Note: the PDK is modified. The flow below ran on ASAP7 with modified .lib files, in which the cells' delays, pin capacitances and power were randomly rescaled. The results are therefore not those of the original ASAP7. The other PDK files (.lef, .gds, wire RC) are unchanged.

`config.mk`:
```
export PLATFORM = asap7
export DESIGN_NAME = cdb_register_status
export DESIGN_NICKNAME = d
export VERILOG_FILES = /design/src/rtl/cdb_register_status.sv
export SDC_FILE = /design/constraint.sdc
export NUM_CORES = 1
export LEC_CHECK = 0
export BUFFER_PORTS_ARGS = -buffer_cell BUFx3_ASAP7_75t_R
export CAP_MARGIN = 20
export CORE_UTILIZATION = 33
export CORNER = TC
export CTS_CLUSTER_DIAMETER = 40
export DETAILED_ROUTE_END_ITERATION = 7
export GPL_TIMING_DRIVEN = 0
export PLACE_DENSITY_LB_ADDON = 0.08
export SETUP_SLACK_MARGIN = 10.0
export SYNTH_ARGS = -nofsm -noshare
export SYNTH_HDL_FRONTEND = slang
export SYNTH_SLANG_ARGS = --single-unit
export TC_NLDM_LIB_FILES = /design/modified/asap7sc7p5t_AO_RVT_TT_nldm_211120.lib /design/modified/asap7sc7p5t_INVBUF_RVT_TT_nldm_220122.lib /design/modified/asap7sc7p5t_OA_RVT_TT_nldm_211120.lib /design/modified/asap7sc7p5t_SIMPLE_RVT_TT_nldm_211120.lib /design/modified/asap7sc7p5t_SEQ_RVT_TT_nldm_220123.lib
```
`constraint.sdc`:
```
# times in ps, capacitances in fF
create_clock -name clock -period 1505 [get_ports clock]
set_input_delay 0 -clock clock [delete_from_list [all_inputs] [get_ports clock]]
set_output_delay 0 -clock clock [all_outputs]
set_load 0.5 [all_outputs]
```
`src/rtl/cdb_register_status.sv`:
```
// cdb_register_status: register file with producer-tag status table snooping the CDB and forwarding to two source lookups
module cdb_register_status #(
  parameter int DATA_W = 10,
  parameter int CNT_W = 8,
  parameter logic [DATA_W-1:0] R0_INIT = '0,
  parameter logic [DATA_W-1:0] R1_INIT = '0,
  parameter logic [DATA_W-1:0] R2_INIT = '0
) (
  input  logic              clock,
  input  logic              reset,
  input  logic              issue_valid,
  input  logic [2:0]        issue_rd,
  input  logic [2:0]        issue_tag,
  input  logic [15:0]       cdb,
  input  logic [2:0]        src_a_idx,
  input  logic [2:0]        src_b_idx,
  output logic [DATA_W-1:0] src_a_value,
  output logic              src_a_ready,
  output logic [2:0]        src_a_tag,
  output logic [DATA_W-1:0] src_b_value,
  output logic              src_b_ready,
  output logic [2:0]        src_b_tag,
  output logic [DATA_W-1:0] R0_output,
  output logic [DATA_W-1:0] R1_output,
  output logic [DATA_W-1:0] R2_output,
  output logic [2:0]        busy,
  output logic [CNT_W-1:0]  commit_count,
  output logic [CNT_W-1:0]  stale_count
);
  logic [DATA_W-1:0] val [3];
  logic [2:0] tag_q [3];
  logic [2:0] cdb_tag, flag, cm, st, iss;
  logic [CNT_W-1:0] n_cm, n_st;
  logic va, vb;
  logic [1:0] ai, bi;
  logic [DATA_W-1:0] cdb_data;
  assign cdb_tag = {cdb[10], cdb[12:11]};
  assign cdb_data = cdb[DATA_W-1:0];
  for (genvar i = 0; i < 3; i++) begin : g_reg
    assign flag[i] = cdb[15-i];
    assign cm[i] = flag[i] && busy[i] && tag_q[i] == cdb_tag;
    assign st[i] = flag[i] && !cm[i];
    assign iss[i] = issue_valid && issue_rd == 3'(i);
  end
  assign n_cm = CNT_W'(cm[0]) + CNT_W'(cm[1]) + CNT_W'(cm[2]);
  assign n_st = CNT_W'(st[0]) + CNT_W'(st[1]) + CNT_W'(st[2]);
  always_ff @(posedge clock) begin
    if (!reset) begin
      val[0] <= R0_INIT;
      val[1] <= R1_INIT;
      val[2] <= R2_INIT;
      for (int i = 0; i < 3; i++) tag_q[i] <= '0;
      busy <= '0;
      commit_count <= '0;
      stale_count <= '0;
    end else begin
      for (int i = 0; i < 3; i++) begin
        if (cm[i]) begin
          val[i] <= cdb_data;
          busy[i] <= 1'b0;
        end
        if (iss[i]) begin
          busy[i] <= 1'b1;
          tag_q[i] <= issue_tag;
        end
      end
      commit_count <= commit_count + n_cm;
      stale_count <= stale_count + n_st;
    end
  end
  assign R0_output = val[0];
  assign R1_output = val[1];
  assign R2_output = val[2];
  assign va = src_a_idx < 3'd3;
  assign vb = src_b_idx < 3'd3;
  assign ai = va ? src_a_idx[1:0] : 2'd0;
  assign bi = vb ? src_b_idx[1:0] : 2'd0;
  assign src_a_ready = !(va && busy[ai] && !cm[ai]);
  assign src_a_tag = src_a_ready ? 3'd0 : tag_q[ai];
  assign src_a_value = !va ? '0 : cm[ai] ? cdb_data : val[ai];
  assign src_b_ready = !(vb && busy[bi] && !cm[bi]);
  assign src_b_tag = src_b_ready ? 3'd0 : tag_q[bi];
  assign src_b_value = !vb ? '0 : cm[bi] ? cdb_data : val[bi];
endmodule

```
`asap7_excerpts/config.mk`:
```
# From asap7/config.mk (excerpt)
# A value set with ?= is a default, which the design's own settings replace.
export DONT_USE_CELLS          = *x1p*_ASAP7* *xp*_ASAP7*
export DONT_USE_CELLS          += SDF* ICG*
export PLACE_DENSITY ?= 0.60
export MIN_ROUTING_LAYER       ?= M2
export MIN_CLK_ROUTING_LAYER   ?= M4
export MAX_ROUTING_LAYER       ?= M7
```
`asap7_excerpts/tech.lef`:
```
# From asap7/lef/asap7_tech_1x_201209.lef (excerpt)
LAYER M1
  TYPE ROUTING ;
  DIRECTION VERTICAL ;
  PITCH 0.036 ;
  WIDTH 0.018 ;
END M1
LAYER M2
  TYPE ROUTING ;
  DIRECTION HORIZONTAL ;
  WIDTH 0.018 ;
  PITCH 0.045 0.036 ;
END M2
LAYER M3
  TYPE ROUTING ;
  DIRECTION VERTICAL ;
  PITCH 0.036 ;
  WIDTH 0.018 ;
END M3
LAYER M4
  TYPE ROUTING ;
  DIRECTION HORIZONTAL ;
  PITCH 0.048 ;
  WIDTH 0.024 ;
END M4
LAYER M5
  TYPE ROUTING ;
  DIRECTION VERTICAL ;
  PITCH 0.048 ;
  WIDTH 0.024 ;
END M5
LAYER M6
  TYPE ROUTING ;
  DIRECTION HORIZONTAL ;
  PITCH 0.064 ;
  WIDTH 0.032 ;
END M6
LAYER M7
  TYPE ROUTING ;
  DIRECTION VERTICAL ;
  PITCH 0.064 ;
  WIDTH 0.032 ;
  TYPE ROUTING ;
  DIRECTION VERTICAL ;
END M7
# From asap7/lef/asap7sc7p5t_28_R_1x_220121a.lef (excerpt)
SITE asap7sc7p5t
  CLASS CORE ;
  SIZE 0.054 BY 0.270 ;
END asap7sc7p5t
```
`asap7_excerpts/setRC.tcl`:
```
# From asap7/setRC.tcl (excerpt)
# kohm/um and fF/um, for estimates until the routed wires are extracted.
set_layer_rc -layer M2 -resistance 4.62311E-02 -capacitance 1.84542E-01
set_layer_rc -layer M3 -resistance 3.63251E-02 -capacitance 1.53955E-01
set_layer_rc -layer M4 -resistance 2.03083E-02 -capacitance 1.89434E-01
set_layer_rc -layer M5 -resistance 1.93005E-02 -capacitance 1.71593E-01
set_layer_rc -layer M6 -resistance 1.18619E-02 -capacitance 1.76146E-01
set_layer_rc -layer M7 -resistance 1.25311E-02 -capacitance 1.47030E-01
set_wire_rc -signal -resistance 3.23151E-02 -capacitance 1.73323E-01
set_wire_rc -clock -resistance 5.13971E-02 -capacitance 1.44549E-01
```
`asap7_excerpts/modified/cells.lib`:
```
/* Modified .lib (not the original ASAP7 values) */
/* Excerpt of the modified library that the flow read. It holds, for a selection of cell families,
   the type with the most instances after synthesis. Some cells of the worst setup path after
   synthesis are included. Delay tables are given for some arcs of that path, cut to the rows and
   columns near its slews and loads. Of an arc's conditions, only those that set its delay on the
   path are kept. The other tables are samples, cut to their first index points. All files have the
   units and conditions of the first. Other cells, attributes and tables are omitted. */
/* /design/modified/asap7sc7p5t_AO_RVT_TT_nldm_211120.lib (modified) */
library (asap7sc7p5t_AO_RVT_TT_nldm_211120) {
  delay_model : table_lookup;
  capacitive_load_unit (1,ff);
  leakage_power_unit : "1pW";
  time_unit : "1ps";
  voltage_unit : "1V";
  nom_voltage : 0.7;
  lu_table_template (delay_template_7x7_x1) {
    variable_1 : input_net_transition;
    variable_2 : total_output_net_capacitance;
  }
  cell (AO21x1_ASAP7_75t_R) {
    area : 0.08748;
    leakage_power () {
      value : 154.093;
    }
    pin (Y) {
      direction : output;
      function : "(A1 * A2) + (B)";
      max_capacitance : 46.08;
      timing () {
        related_pin : "A1";
        timing_sense : positive_unate;
        timing_type : combinational;
        cell_rise (delay_template_7x7_x1) {
          index_1 ("5, 10");
          index_2 ("0.72, 1.44");
          values ( \
            "19.1845, 22.9499", \
            "20.4592, 24.2228" \
          );
        }
      }
    }
    pin (A1) {
      direction : input;
      capacitance : 0.44482;
    }
    pin (A2) {
      direction : input;
      capacitance : 0.456016;
    }
    pin (B) {
      direction : input;
      capacitance : 0.45659;
    }
  }
}
/* /design/modified/asap7sc7p5t_INVBUF_RVT_TT_nldm_220122.lib (modified) */
library (asap7sc7p5t_INVBUF_RVT_TT_nldm_211120) {
  lu_table_template (delay_template_7x7_x1) {
    variable_1 : input_net_transition;
    variable_2 : total_output_net_capacitance;
  }
  power_lut_template (power_template_7x7_x1) {
    variable_1 : input_transition_time;
    variable_2 : total_output_net_capacitance;
  }
  cell (BUFx2_ASAP7_75t_R) {
    area : 0.0729;
    leakage_power () {
      value : 177.354;
    }
    pin (Y) {
      direction : output;
      function : "A";
      max_capacitance : 92.16;
    }
    pin (A) {
      direction : input;
      capacitance : 0.507565;
    }
  }
  cell (BUFx4f_ASAP7_75t_R) {
    area : 0.11664;
    pin (Y) {
      direction : output;
      function : "A";
      max_capacitance : 184.32;
      timing () {
        related_pin : "A";
        timing_sense : positive_unate;
        timing_type : combinational;
        cell_rise (delay_template_7x7_x1) {
          index_1 ("20, 40, 80");
          index_2 ("2.88, 5.76, 11.52, 23.04");
          values ( \
            "26.8083, 30.9155, 38.4311, 52.8768", \
            "33.1929, 37.429, 45.0403, 59.6569", \
            "41.9618, 46.2864, 53.9009, 68.4843" \
          );
        }
      }
    }
    pin (A) {
      direction : input;
      capacitance : 0.95398;
    }
  }
  cell (INVx1_ASAP7_75t_R) {
    area : 0.04374;
    leakage_power () {
      value : 62.4137;
    }
    pin (Y) {
      direction : output;
      function : "!A";
      max_capacitance : 46.08;
      timing () {
        related_pin : "A";
        timing_sense : negative_unate;
        timing_type : combinational;
        cell_rise (delay_template_7x7_x1) {
          index_1 ("5, 10, 20");
          index_2 ("0.72, 1.44");
          values ( \
            "6.63086, 9.4476", \
            "8.35139, 11.1513", \
            "11.1295, 14.6579" \
          );
        }
      }
      internal_power () {
        related_pin : "A";
        rise_power (power_template_7x7_x1) {
          index_1 ("5, 10");
          index_2 ("0.72, 1.44, 2.88");
          values ( \
            "0.0778086, 0.0798445, 0.0812198", \
            "0.0743917, 0.0763123, 0.0769005" \
          );
        }
      }
    }
    pin (A) {
      direction : input;
      capacitance : 0.607529;
    }
  }
}
/* /design/modified/asap7sc7p5t_OA_RVT_TT_nldm_211120.lib (modified) */
library (asap7sc7p5t_OA_RVT_TT_nldm_211120) {
  lu_table_template (delay_template_7x7_x1) {
    variable_1 : input_net_transition;
    variable_2 : total_output_net_capacitance;
  }
  cell (OA211x2_ASAP7_75t_R) {
    area : 0.11664;
    leakage_power () {
      value : 148.939;
    }
    pin (Y) {
      direction : output;
      function : "(A1 * B * C) + (A2 * B * C)";
      max_capacitance : 92.16;
      timing () {
        related_pin : "A1";
        timing_sense : positive_unate;
        timing_type : combinational;
        cell_rise (delay_template_7x7_x1) {
          index_1 ("5, 10");
          index_2 ("1.44, 2.88");
          values ( \
            "25.2677, 29.289", \
            "26.6211, 30.6473" \
          );
        }
      }
    }
    pin (A1) {
      direction : input;
      capacitance : 0.527139;
    }
    pin (A2) {
      direction : input;
      capacitance : 0.558261;
    }
    pin (B) {
      direction : input;
      capacitance : 0.425317;
    }
    pin (C) {
      direction : input;
      capacitance : 0.43681;
    }
  }
}
/* /design/modified/asap7sc7p5t_SIMPLE_RVT_TT_nldm_211120.lib (modified) */
library (asap7sc7p5t_SIMPLE_RVT_TT_nldm_211120) {
  lu_table_template (delay_template_7x7_x1) {
    variable_1 : input_net_transition;
    variable_2 : total_output_net_capacitance;
  }
  power_lut_template (power_template_7x7_x1) {
    variable_1 : input_transition_time;
    variable_2 : total_output_net_capacitance;
  }
  cell (AND3x1_ASAP7_75t_R) {
    area : 0.08748;
    leakage_power () {
      value : 109.828;
    }
    pin (Y) {
      direction : output;
      function : "(A * B * C)";
      max_capacitance : 46.08;
      timing () {
        related_pin : "B";
        timing_sense : positive_unate;
        timing_type : combinational;
        cell_rise (delay_template_7x7_x1) {
          index_1 ("40, 80, 160");
          index_2 ("0.72, 1.44");
          values ( \
            "44.476, 50.1283", \
            "53.0566, 58.7468", \
            "64.7878, 70.7804" \
          );
        }
      }
    }
    pin (A) {
      direction : input;
      capacitance : 0.566165;
    }
    pin (B) {
      direction : input;
      capacitance : 0.530894;
    }
    pin (C) {
      direction : input;
      capacitance : 0.530198;
    }
  }
  cell (FAx1_ASAP7_75t_R) {
    area : 0.20412;
    leakage_power () {
      value : 271.602;
    }
    pin (CON) {
      direction : output;
      function : "(!A * !B) + (!A * !CI) + (!B * !CI)";
      max_capacitance : 46.08;
      timing () {
        related_pin : "CI";
        timing_sense : negative_unate;
        timing_type : combinational;
        when : "(A * !B)";
        cell_fall (delay_template_7x7_x1) {
          index_1 ("20, 40");
          index_2 ("1.44, 2.88");
          values ( \
            "21.8072, 29.7887", \
            "27.8982, 35.874" \
          );
        }
      }
    }
    pin (SN) {
      direction : output;
      function : "(A * B * !CI) + (A * !B * CI) + (!A * B * CI) + (!A * !B * !CI)";
      max_capacitance : 46.08;
    }
    pin (A) {
      direction : input;
      capacitance : 1.62599;
    }
    pin (B) {
      direction : input;
      capacitance : 1.77707;
    }
    pin (CI) {
      direction : input;
      capacitance : 1.33007;
    }
  }
  cell (NAND2x1_ASAP7_75t_R) {
    area : 0.08748;
    leakage_power () {
      value : 168.786;
    }
    pin (Y) {
      direction : output;
      function : "(!A) + (!B)";
      max_capacitance : 46.08;
      timing () {
        related_pin : "A";
        timing_sense : negative_unate;
        timing_type : combinational;
        cell_rise (delay_template_7x7_x1) {
          index_1 ("5, 10, 20");
          index_2 ("0.72, 1.44");
          values ( \
            "9.13185, 11.7403", \
            "10.6414, 13.3355", \
            "13.8606, 16.504" \
          );
        }
      }
      internal_power () {
        related_pin : "B";
        rise_power (power_template_7x7_x1) {
          index_1 ("5, 10, 20");
          index_2 ("0.72, 1.44, 2.88");
          values ( \
            "0.126032, 0.131045, 0.135106", \
            "0.121074, 0.125002, 0.129545", \
            "0.116169, 0.119157, 0.123685" \
          );
        }
      }
    }
    pin (A) {
      direction : input;
      capacitance : 0.910968;
    }
    pin (B) {
      direction : input;
      capacitance : 0.911105;
    }
  }
  cell (NOR3x1_ASAP7_75t_R) {
    area : 0.16038;
    leakage_power () {
      value : 102.118;
    }
    pin (Y) {
      direction : output;
      function : "(!A * !B * !C)";
      max_capacitance : 46.08;
      timing () {
        related_pin : "A";
        timing_sense : negative_unate;
        timing_type : combinational;
        cell_rise (delay_template_7x7_x1) {
          index_1 ("5, 10, 20");
          index_2 ("0.72, 1.44");
          values ( \
            "7.51395, 9.9639", \
            "8.61828, 11.1362", \
            "10.5837, 13.4792" \
          );
        }
      }
    }
    pin (A) {
      direction : input;
      capacitance : 1.46058;
    }
    pin (B) {
      direction : input;
      capacitance : 1.41881;
    }
    pin (C) {
      direction : input;
      capacitance : 1.37107;
    }
  }
  cell (OR2x2_ASAP7_75t_R) {
    area : 0.08748;
    leakage_power () {
      value : 276.342;
    }
    pin (Y) {
      direction : output;
      function : "(A) + (B)";
      max_capacitance : 92.16;
    }
    pin (A) {
      direction : input;
      capacitance : 0.450978;
    }
    pin (B) {
      direction : input;
      capacitance : 0.46348;
    }
  }
  cell (OR3x1_ASAP7_75t_R) {
    area : 0.08748;
    pin (Y) {
      direction : output;
      function : "(A) + (B) + (C)";
      max_capacitance : 46.08;
      timing () {
        related_pin : "C";
        timing_sense : positive_unate;
        timing_type : combinational;
        cell_fall (delay_template_7x7_x1) {
          index_1 ("10, 20, 40, 80");
          index_2 ("0.72, 1.44, 2.88");
          values ( \
            "33.4351, 37.5714, 44.4141", \
            "35.8369, 39.9674, 46.7819", \
            "40.078, 44.2492, 51.1108", \
            "46.1506, 50.4991, 57.599" \
          );
        }
      }
    }
    pin (A) {
      direction : input;
      capacitance : 0.526443;
    }
    pin (B) {
      direction : input;
      capacitance : 0.492225;
    }
    pin (C) {
      direction : input;
      capacitance : 0.49248;
    }
  }
  cell (XNOR2x2_ASAP7_75t_R) {
    area : 0.16038;
    leakage_power () {
      value : 335.883;
    }
    pin (Y) {
      direction : output;
      function : "(A * B) + (!A * !B)";
      max_capacitance : 92.16;
      timing () {
        related_pin : "B";
        timing_sense : negative_unate;
        timing_type : combinational;
        when : "!A";
        cell_rise (delay_template_7x7_x1) {
          index_1 ("5, 10, 20");
          index_2 ("1.44, 2.88");
          values ( \
            "29.6109, 33.0786", \
            "31.2243, 34.6687", \
            "34.3583, 37.8288" \
          );
        }
      }
    }
    pin (A) {
      direction : input;
      capacitance : 0.962928;
    }
    pin (B) {
      direction : input;
      capacitance : 0.930945;
    }
  }
}
/* /design/modified/asap7sc7p5t_SEQ_RVT_TT_nldm_220123.lib (modified) */
library (asap7sc7p5t_SEQ_RVT_TT_nldm_220123) {
  lu_table_template (delay_template_7x7) {
    variable_1 : input_net_transition;
    variable_2 : total_output_net_capacitance;
  }
  power_lut_template (passive_power_template_7x1) {
    variable_1 : input_transition_time;
  }
  cell (DFFHQNx1_ASAP7_75t_R) {
    area : 0.2916;
    leakage_power () {
      value : 328.524;
    }
    pin (QN) {
      direction : output;
      function : "IQN";
      max_capacitance : 46.08;
      timing () {
        related_pin : "CLK";
        timing_sense : non_unate;
        timing_type : rising_edge;
        cell_fall (delay_template_7x7) {
          index_1 ("5, 10, 20");
          index_2 ("0.72, 1.44, 2.88, 5.76");
          values ( \
            "48.1203, 53.6668, 62.4816, 75.6535", \
            "49.9634, 55.5085, 64.3241, 77.4964", \
            "53.4311, 58.9778, 67.7916, 80.9671" \
          );
        }
      }
    }
    pin (CLK) {
      direction : input;
      capacitance : 0.560188;
      internal_power () {
        when : "(!D * !QN)";
        fall_power (passive_power_template_7x1) {
          index_1 ("5, 10");
          values ( \
            "0.355779, 0.353651" \
          );
        }
      }
    }
    pin (D) {
      direction : input;
      capacitance : 0.65941;
    }
    ff (IQN,IQNN) {
      clocked_on : "CLK";
      next_state : "!D";
    }
  }
}
```
Results with the modified .lib:
Word level (Yosys, flattened, before mapping)
Memory sizes are Yosys's and may differ from the RTL's. Cells that the tools add are included.

Bits of input ports: 31. Bits in registers: 19. Bits in writable memories: 39. Output and inout bits: 77. Memories: 2.

Equality and inequality tests: 5. Multiplexer cells: 47. $add $sub $neg: 6. Bitwise logic cells: 6. Reductions and logical operators: 27. $lt $le $gt $ge: 4.

Memory list: val (depth 3, width 10, read ports 5, clocked after Yosys merged registers in 0, write ports 3, line 30) `logic [DATA_W-1:0] val [3];`; tag_q (depth 3, width 3, read ports 5, clocked after Yosys merged registers in 0, write ports 3, line 31) `logic [2:0] tag_q [3];`.

Operator list (number): 10-bit 2-to-1 mux (7); 1-bit 2-to-1 mux (29); 8-bit by 3-bit adder with 8-bit output (2); 1-bit logical AND (16); 3-bit 2-to-1 mux (5); 3-bit == test (3); 1-bit binary-select mux with 2-bit select (4); 1-bit zero test (7); 2-bit by 1-bit adder with 3-bit output (2); 2-bit by 3-bit less-than comparator with 1-bit output (second input constant) (2); 3-bit by 2-bit less-than comparator with 1-bit output (second input constant) (2); 1-bit bitwise OR (6); 2-bit nonzero test (3); 1-bit by 1-bit adder with 2-bit output (2); 2-bit 2-to-1 mux (2); 3-bit by 1-bit == test with 1-bit output (second input constant) (1); 3-bit by 2-bit == test with 1-bit output (second input constant) (1); 3-bit zero test (1).

Logic depth before layout (Yosys ltp)
An unclocked memory read counts as a cell.

Depth after elaboration: 8. Depth in mapped cells: 14. Mapped depth without buffers: 12.

Worst setup path after synthesis
Ideal clock, no wire load.

Kind: register -> register. Start point: memory tag_q[2][2]. End point: register stale_count[7]. Period minus slack after synthesis: 574.1 ps. Data arrival time: 552.3 ps. Path buffers: 1. Cell stages (with the launch flop): 13. Slack: 930.9 ps. Path through: DFFHQNx1 -> XOR2x2 -> AND5x2 -> BUFx4f -> OR2x2 -> FAx1 -> AND3x1 -> FAx1 -> OR3x1 -> OR2x2 -> OR3x1 -> XNOR2x2 -> AND2x2.

RTL lines: start: declaration (line 31); end signal: assignment (line 68) `stale_count <= stale_count + n_st;`; end: declaration (line 28) `output logic [CNT_W-1:0] stale_count`.

Use of the excerpt's cells after synthesis
Instances and area: INVx1 (number 79, total area 3.455 um2); DFFHQNx1 (number 58, total area 16.913 um2); NAND2x1 (number 41, total area 3.587 um2); AO21x1 (number 39, total area 3.412 um2); BUFx2 (number 29, total area 2.114 um2); AND3x1 (number 27, total area 2.362 um2); OA211x2 (number 25, total area 2.916 um2); OR2x2 (number 17, total area 1.487 um2); OR3x1 (number 16, total area 1.400 um2); XNOR2x2 (number 8, total area 1.283 um2); FAx1 (number 4, total area 0.816 um2); BUFx4f (number 3, total area 0.350 um2); NOR3x1 (number 2, total area 0.321 um2); types not in the excerpt (23) (number 156, total area 20.981 um2); total (number 504, total area 61.396 um2).

Slew, load and delay along the worst setup path after synthesis
Ideal clock, no wire load.

Kind: register -> register. Clock arrival at the launching flip-flop: 0.0 ps.

Arcs: DFFHQNx1 (arc CLK->QN, edge in and out rise->fall, slew at the input 0.0 ps, load 2.69 fF, arc delay 59.5 ps); XOR2x2 (arc A->Y, edge in and out fall->rise, slew at the input 35.7 ps, load 0.90 fF, arc delay 41.7 ps); AND5x2 (arc E->Y, edge in and out rise->rise, slew at the input 11.3 ps, load 5.11 fF, arc delay 72.9 ps); BUFx4f (arc A->Y, edge in and out rise->rise, slew at the input 47.5 ps, load 6.03 fF, arc delay 39.4 ps); OR2x2 (arc B->Y, edge in and out rise->rise, slew at the input 22.9 ps, load 1.33 fF, arc delay 27.0 ps); FAx1 (arc CI->SN, edge in and out rise->rise, slew at the input 12.3 ps, load 1.49 fF, arc delay 47.3 ps); AND3x1 (arc B->Y, edge in and out rise->rise, slew at the input 53.3 ps, load 1.33 fF, arc delay 52.1 ps); FAx1 (arc CI->CON, edge in and out rise->fall, slew at the input 27.7 ps, load 2.48 fF, arc delay 29.9 ps); OR3x1 (arc C->Y, edge in and out fall->fall, slew at the input 46.2 ps, load 2.39 fF, arc delay 49.7 ps); OR2x2 (arc B->Y, edge in and out fall->fall, slew at the input 26.9 ps, load 1.92 fF, arc delay 35.1 ps); OR3x1 (arc C->Y, edge in and out fall->fall, slew at the input 15.2 ps, load 1.35 fF, arc delay 38.3 ps); XNOR2x2 (arc B->Y, edge in and out fall->rise, slew at the input 19.1 ps, load 0.50 fF, arc delay 31.8 ps); AND2x2 (arc B->Y, edge in and out rise->rise, slew at the input 9.1 ps, load 0.66 fF, arc delay 27.6 ps).

Data arrival time: 552.3 ps. Required time: 1483.2 ps. Slack: 930.9 ps.

Results with the modified .lib:
==> impl_metrics.json <==
{
  "reg2reg_from": "tag_q[2][2]",
  "synth_xor_xnor_area_share_pct": 3.94,
  "critPathKind": "flip-flop to flip-flop",
  "power.sequential.fraction_pct": 35.4,
  "clock_power_share_pct": 43.0,
  "clock_skew_ps": 5.47,
  "synth_compound_area_share_pct": 29.6,
  "grt_setup_unrepaired": "no",
  "maxCapViolations": 0,
  "cp.arrival_ps": 687,
  "slew_viol_final": 0,
  "setup_violations": 0,
  "dieWidth_um": 15.6,
  "clkLatencyLatePin_ps": 82,
  "synth_comb_area_leader": "compound AO/OA/AOI/OAI gates",
  "max_slew.worst_pin.slew_ps": 70.8,
  "wirelength_mm": 1.71,
  "synth_top_cells_by_area": "DFFHQNx1_ASAP7_75t_R (28%), OA31x2_ASAP7_75t_R (7.1%), NAND2x1_ASAP7_75t_R (5.8%)",
  "number_of_buffers_created_by_cts": 9,
  "crit_required_ps": 1572,
  "async_flop_share_pct": 0,
  "initial_drc_count": 52,
  "via_count_of_the_first_global_routing_pass": 5007,
  "layout_common_cells": "BUFx3_ASAP7_75t_R (108), BUFx2_ASAP7_75t_R (90), INVx1_ASAP7_75t_R (79)",
  "fmaxAchievable_mhz": 1610,
  "power_switching_share_pct": 39.3,
  "synth.yosys.warnings": 3,
  "die_y_um": 15.6,
  "synth_nets": 539,
  "ios": 108,
  "fraction_of_final_layout_cells_sized_beyond_drive_strength_1_pct": 51.2,
  "critical-path-top-delay-family": "simple AND/OR/NAND/NOR gates",
  "globalRouteTotalUtil_pct": 8.58,
  "synth.yosys.seq_area_share_pct": 27.5,
  "drtPass1Iterations": 4,
  "cts_sinks": 58,
  "insertedDiodeCount": 0,
  "max_slew_margin_pct": 77.9,
  "holdCritPathClass": "primary input to flip-flop",
  "global_route_wire_length_before_repair_mm": 2.60,
  "crit_path_cell_trace": "XOR2x2 > AND5x2 > BUFx4f > OR2x2 > FAx1 > AND3x1 > FAx1 > OR3x1 > OR2x2 > OR3x1 > XNOR2x2 > AND2x2",
  "endpoint_kind": "flip-flop",
  "layout_stage_area_growth_over_the_synthesis_result_pct": 30.9,
  "grt_start_max_net_pins": 12,
  "timing.critical_path.fanout_max": 10,
  "path_depth": 12,
  "worst-path-buf-inv": 1,
  "min_path_cells": 4,
  "die_area_um2": 245,
  "routedWlPerCell_um": 2.17,
  "cts-htree-levels": 3,
  "port_buffers": 107,
  "cells_after_synthesis": 504,
  "final_net_count": 718,
  "power.internal_uw": 52.3,
  "placement_rows": 50,
  "ys_seq_elements": 58,
  "layout.cells.most_common": "BUFx3_ASAP7_75t_R",
  "route.vias.total": 5126,
  "core-area_um2": 184,
  "drt_drc_violations_left": 0,
  "clk_root_buffer_cell": "BUFx4_ASAP7_75t_R",
  "floorplan.initialDensity_pct": 33.4,
  "yosysTopAreaCellShare_pct": 27.5,
  "hold_viol_final": 0,
  "crit_path_max_incr_delay_ps": 78,
  "setup.worst_path.start_class": "flip-flop",
  "post_synth_fa_ha_maj_area_fraction_pct": 1.33,
  "crit_path_start": "tag_q[2][2]",
  "detail-route-antenna-nets": 0,
  "synth_flop_cell": "DFFHQNx1_ASAP7_75t_R",
  "vdd.ir_drop.worst_v": 0.000348,
  "power.density_nw_per_um2": 1070,
  "finalInstanceArea_um2": 80.4,
  "synth_cell_types": 36,
  "ff2ff_setup_slack_ps": 885,
  "gp_congestion": 0.550,
  "period_share_pct": 41.2,
  "result_of_the_run": "finished clean",
  "synthesis.area_per_instance_um2": 0.122,
  "dp_hpwl_mm": 1.36,
  "remaining_overflow_grt": 0,
  "worst_hold_startpoint": "reset",
  "worstRegToRegCells": 12,
  "syn-cell-area_um2": 61.4,
  "leakage_nw": 113,
  "period_needed_ps": 620,
  "fraction_of_the_mapped_netlist_area_in_simple_logic_gates_pct": 25.6,
  "ctsLongestPathBuffers": 2,
  "post-synth-top-area-cell": "DFFHQNx1_ASAP7_75t_R",
  "critical_path.slowest_cell": "AND5x2_ASAP7_75t_R",
  "vias_per_cell": 6.51,
  "final.setup.tns_ps": 0,
  "post_dp_cell_area_um2": 73.7,
  "power_switching_uw": 33.9,
  "power_frac_comb_pct": 21.6,
  "worst_setup_hold_path_clk_slew_ps": 31,
  "cts_tree": "built"
}
## state kept, by name (all words and copies together), names as in the netlist
name / flops
busy: 3
commit_count: 8
stale_count: 8
tag_q: 9
val: 30
## worst min-delay path: cells and delay by family
kind / cells / cell delay (ps)
buffers and inverters: 3 / 75
and+or+nand+nor: 1 / 30
## path summary, 6_finish.rpt
check	to
worst max-delay path	stale_count[7]
worst max register to register	stale_count[7]
worst min-delay path	commit_count[0]
worst min register to register	val[2][2]
## routing by layer
metal  share of wire (%)  global-route usage (%)  vias to the layer above  wire, um
M2                    41                    19.2                     2741       694
M4                   8.5                    2.91                       71       145
M6                     0                       0                        0         0
M1                     -                       -                     2062         -
M5                   3.9                    2.88                        0        66
M3                    47                    16.8                      252       805
M7                     0                       0                        -         0
## synth_stat cells, drive strengths merged, types with 5 or more instances
cell type	instances
OA21	20
AND3	29
DFFHQN	58
AND2	23
XOR2	7
AOI21	8
OR2	19
NAND2	41
OA31	20
XNOR2	8
AND4	26
INV	81
OR3	16
AO21	39
AOI211	20
OA211	25
OAI21	5
BUF	40
## metrics by stage
| stage | setup WS (ps) | hold WS, ps | util, % | std cells | power (mW) |
|---|---|---|---|---|---|
| 2_1_floorplan | 931 | 12.0 | - | 504 | 0.0430 |
| 3_3_place_gp | 892 | 40.5 | 40.1 | 711 | 0.0487 |
| 3_5_place_dp | 892 | 40.8 | 40.1 | 711 | 0.0488 |
| 4_1_cts | 888 | 3.55 | 43.8 | 788 | 0.0868 |
| 5_1_grt | 867 | 4.82 | 43.8 | 788 | 0.0896 |
| 6_report | 885 | 7.54 | 43.8 | 788 | 0.0863 |
## what timing repair did
action,CTS,global route
hold buffers,61,0
gates resized for setup,0,0
hold endpoints to repair,54,0
setup buffers,0,0
## logic make-up after synthesis
| kind of cell | Yosys count |
|---|---|
| adder cells (fa/ha/maj) | 4 |
| buffers and inverters | 121 |
| AND/OR/NAND/NOR | 166 |
| XOR/XNOR | 15 |
| AO/OA/AOI/OAI | 140 |
| flip-flops | 58 |
## area by class of cell
cell class                 count  area, um^2
inverter                      81        3.57
clock buffer                  11        1.79
tap                          100        2.92
sequential                    58        16.9
fill                        1030         103
timing repair buffer         168        13.8
multi-input combinational    325        37.1
clock inverter                 5       0.467
buffer                        40        3.81
## power by group through the flow
stage	Clock, mW	Sequential [mW]	Combinational [mW]
after global placement	0	0.0318	0.0169
after global routing	0.0392	0.0306	0.0198
after detailed placement	0	0.0318	0.0170
after floorplan	0	0.0316	0.0115
final	0.0371	0.0305	0.0187
after CTS	0.0375	0.0305	0.0187
(Power assumes the default switching activity.)
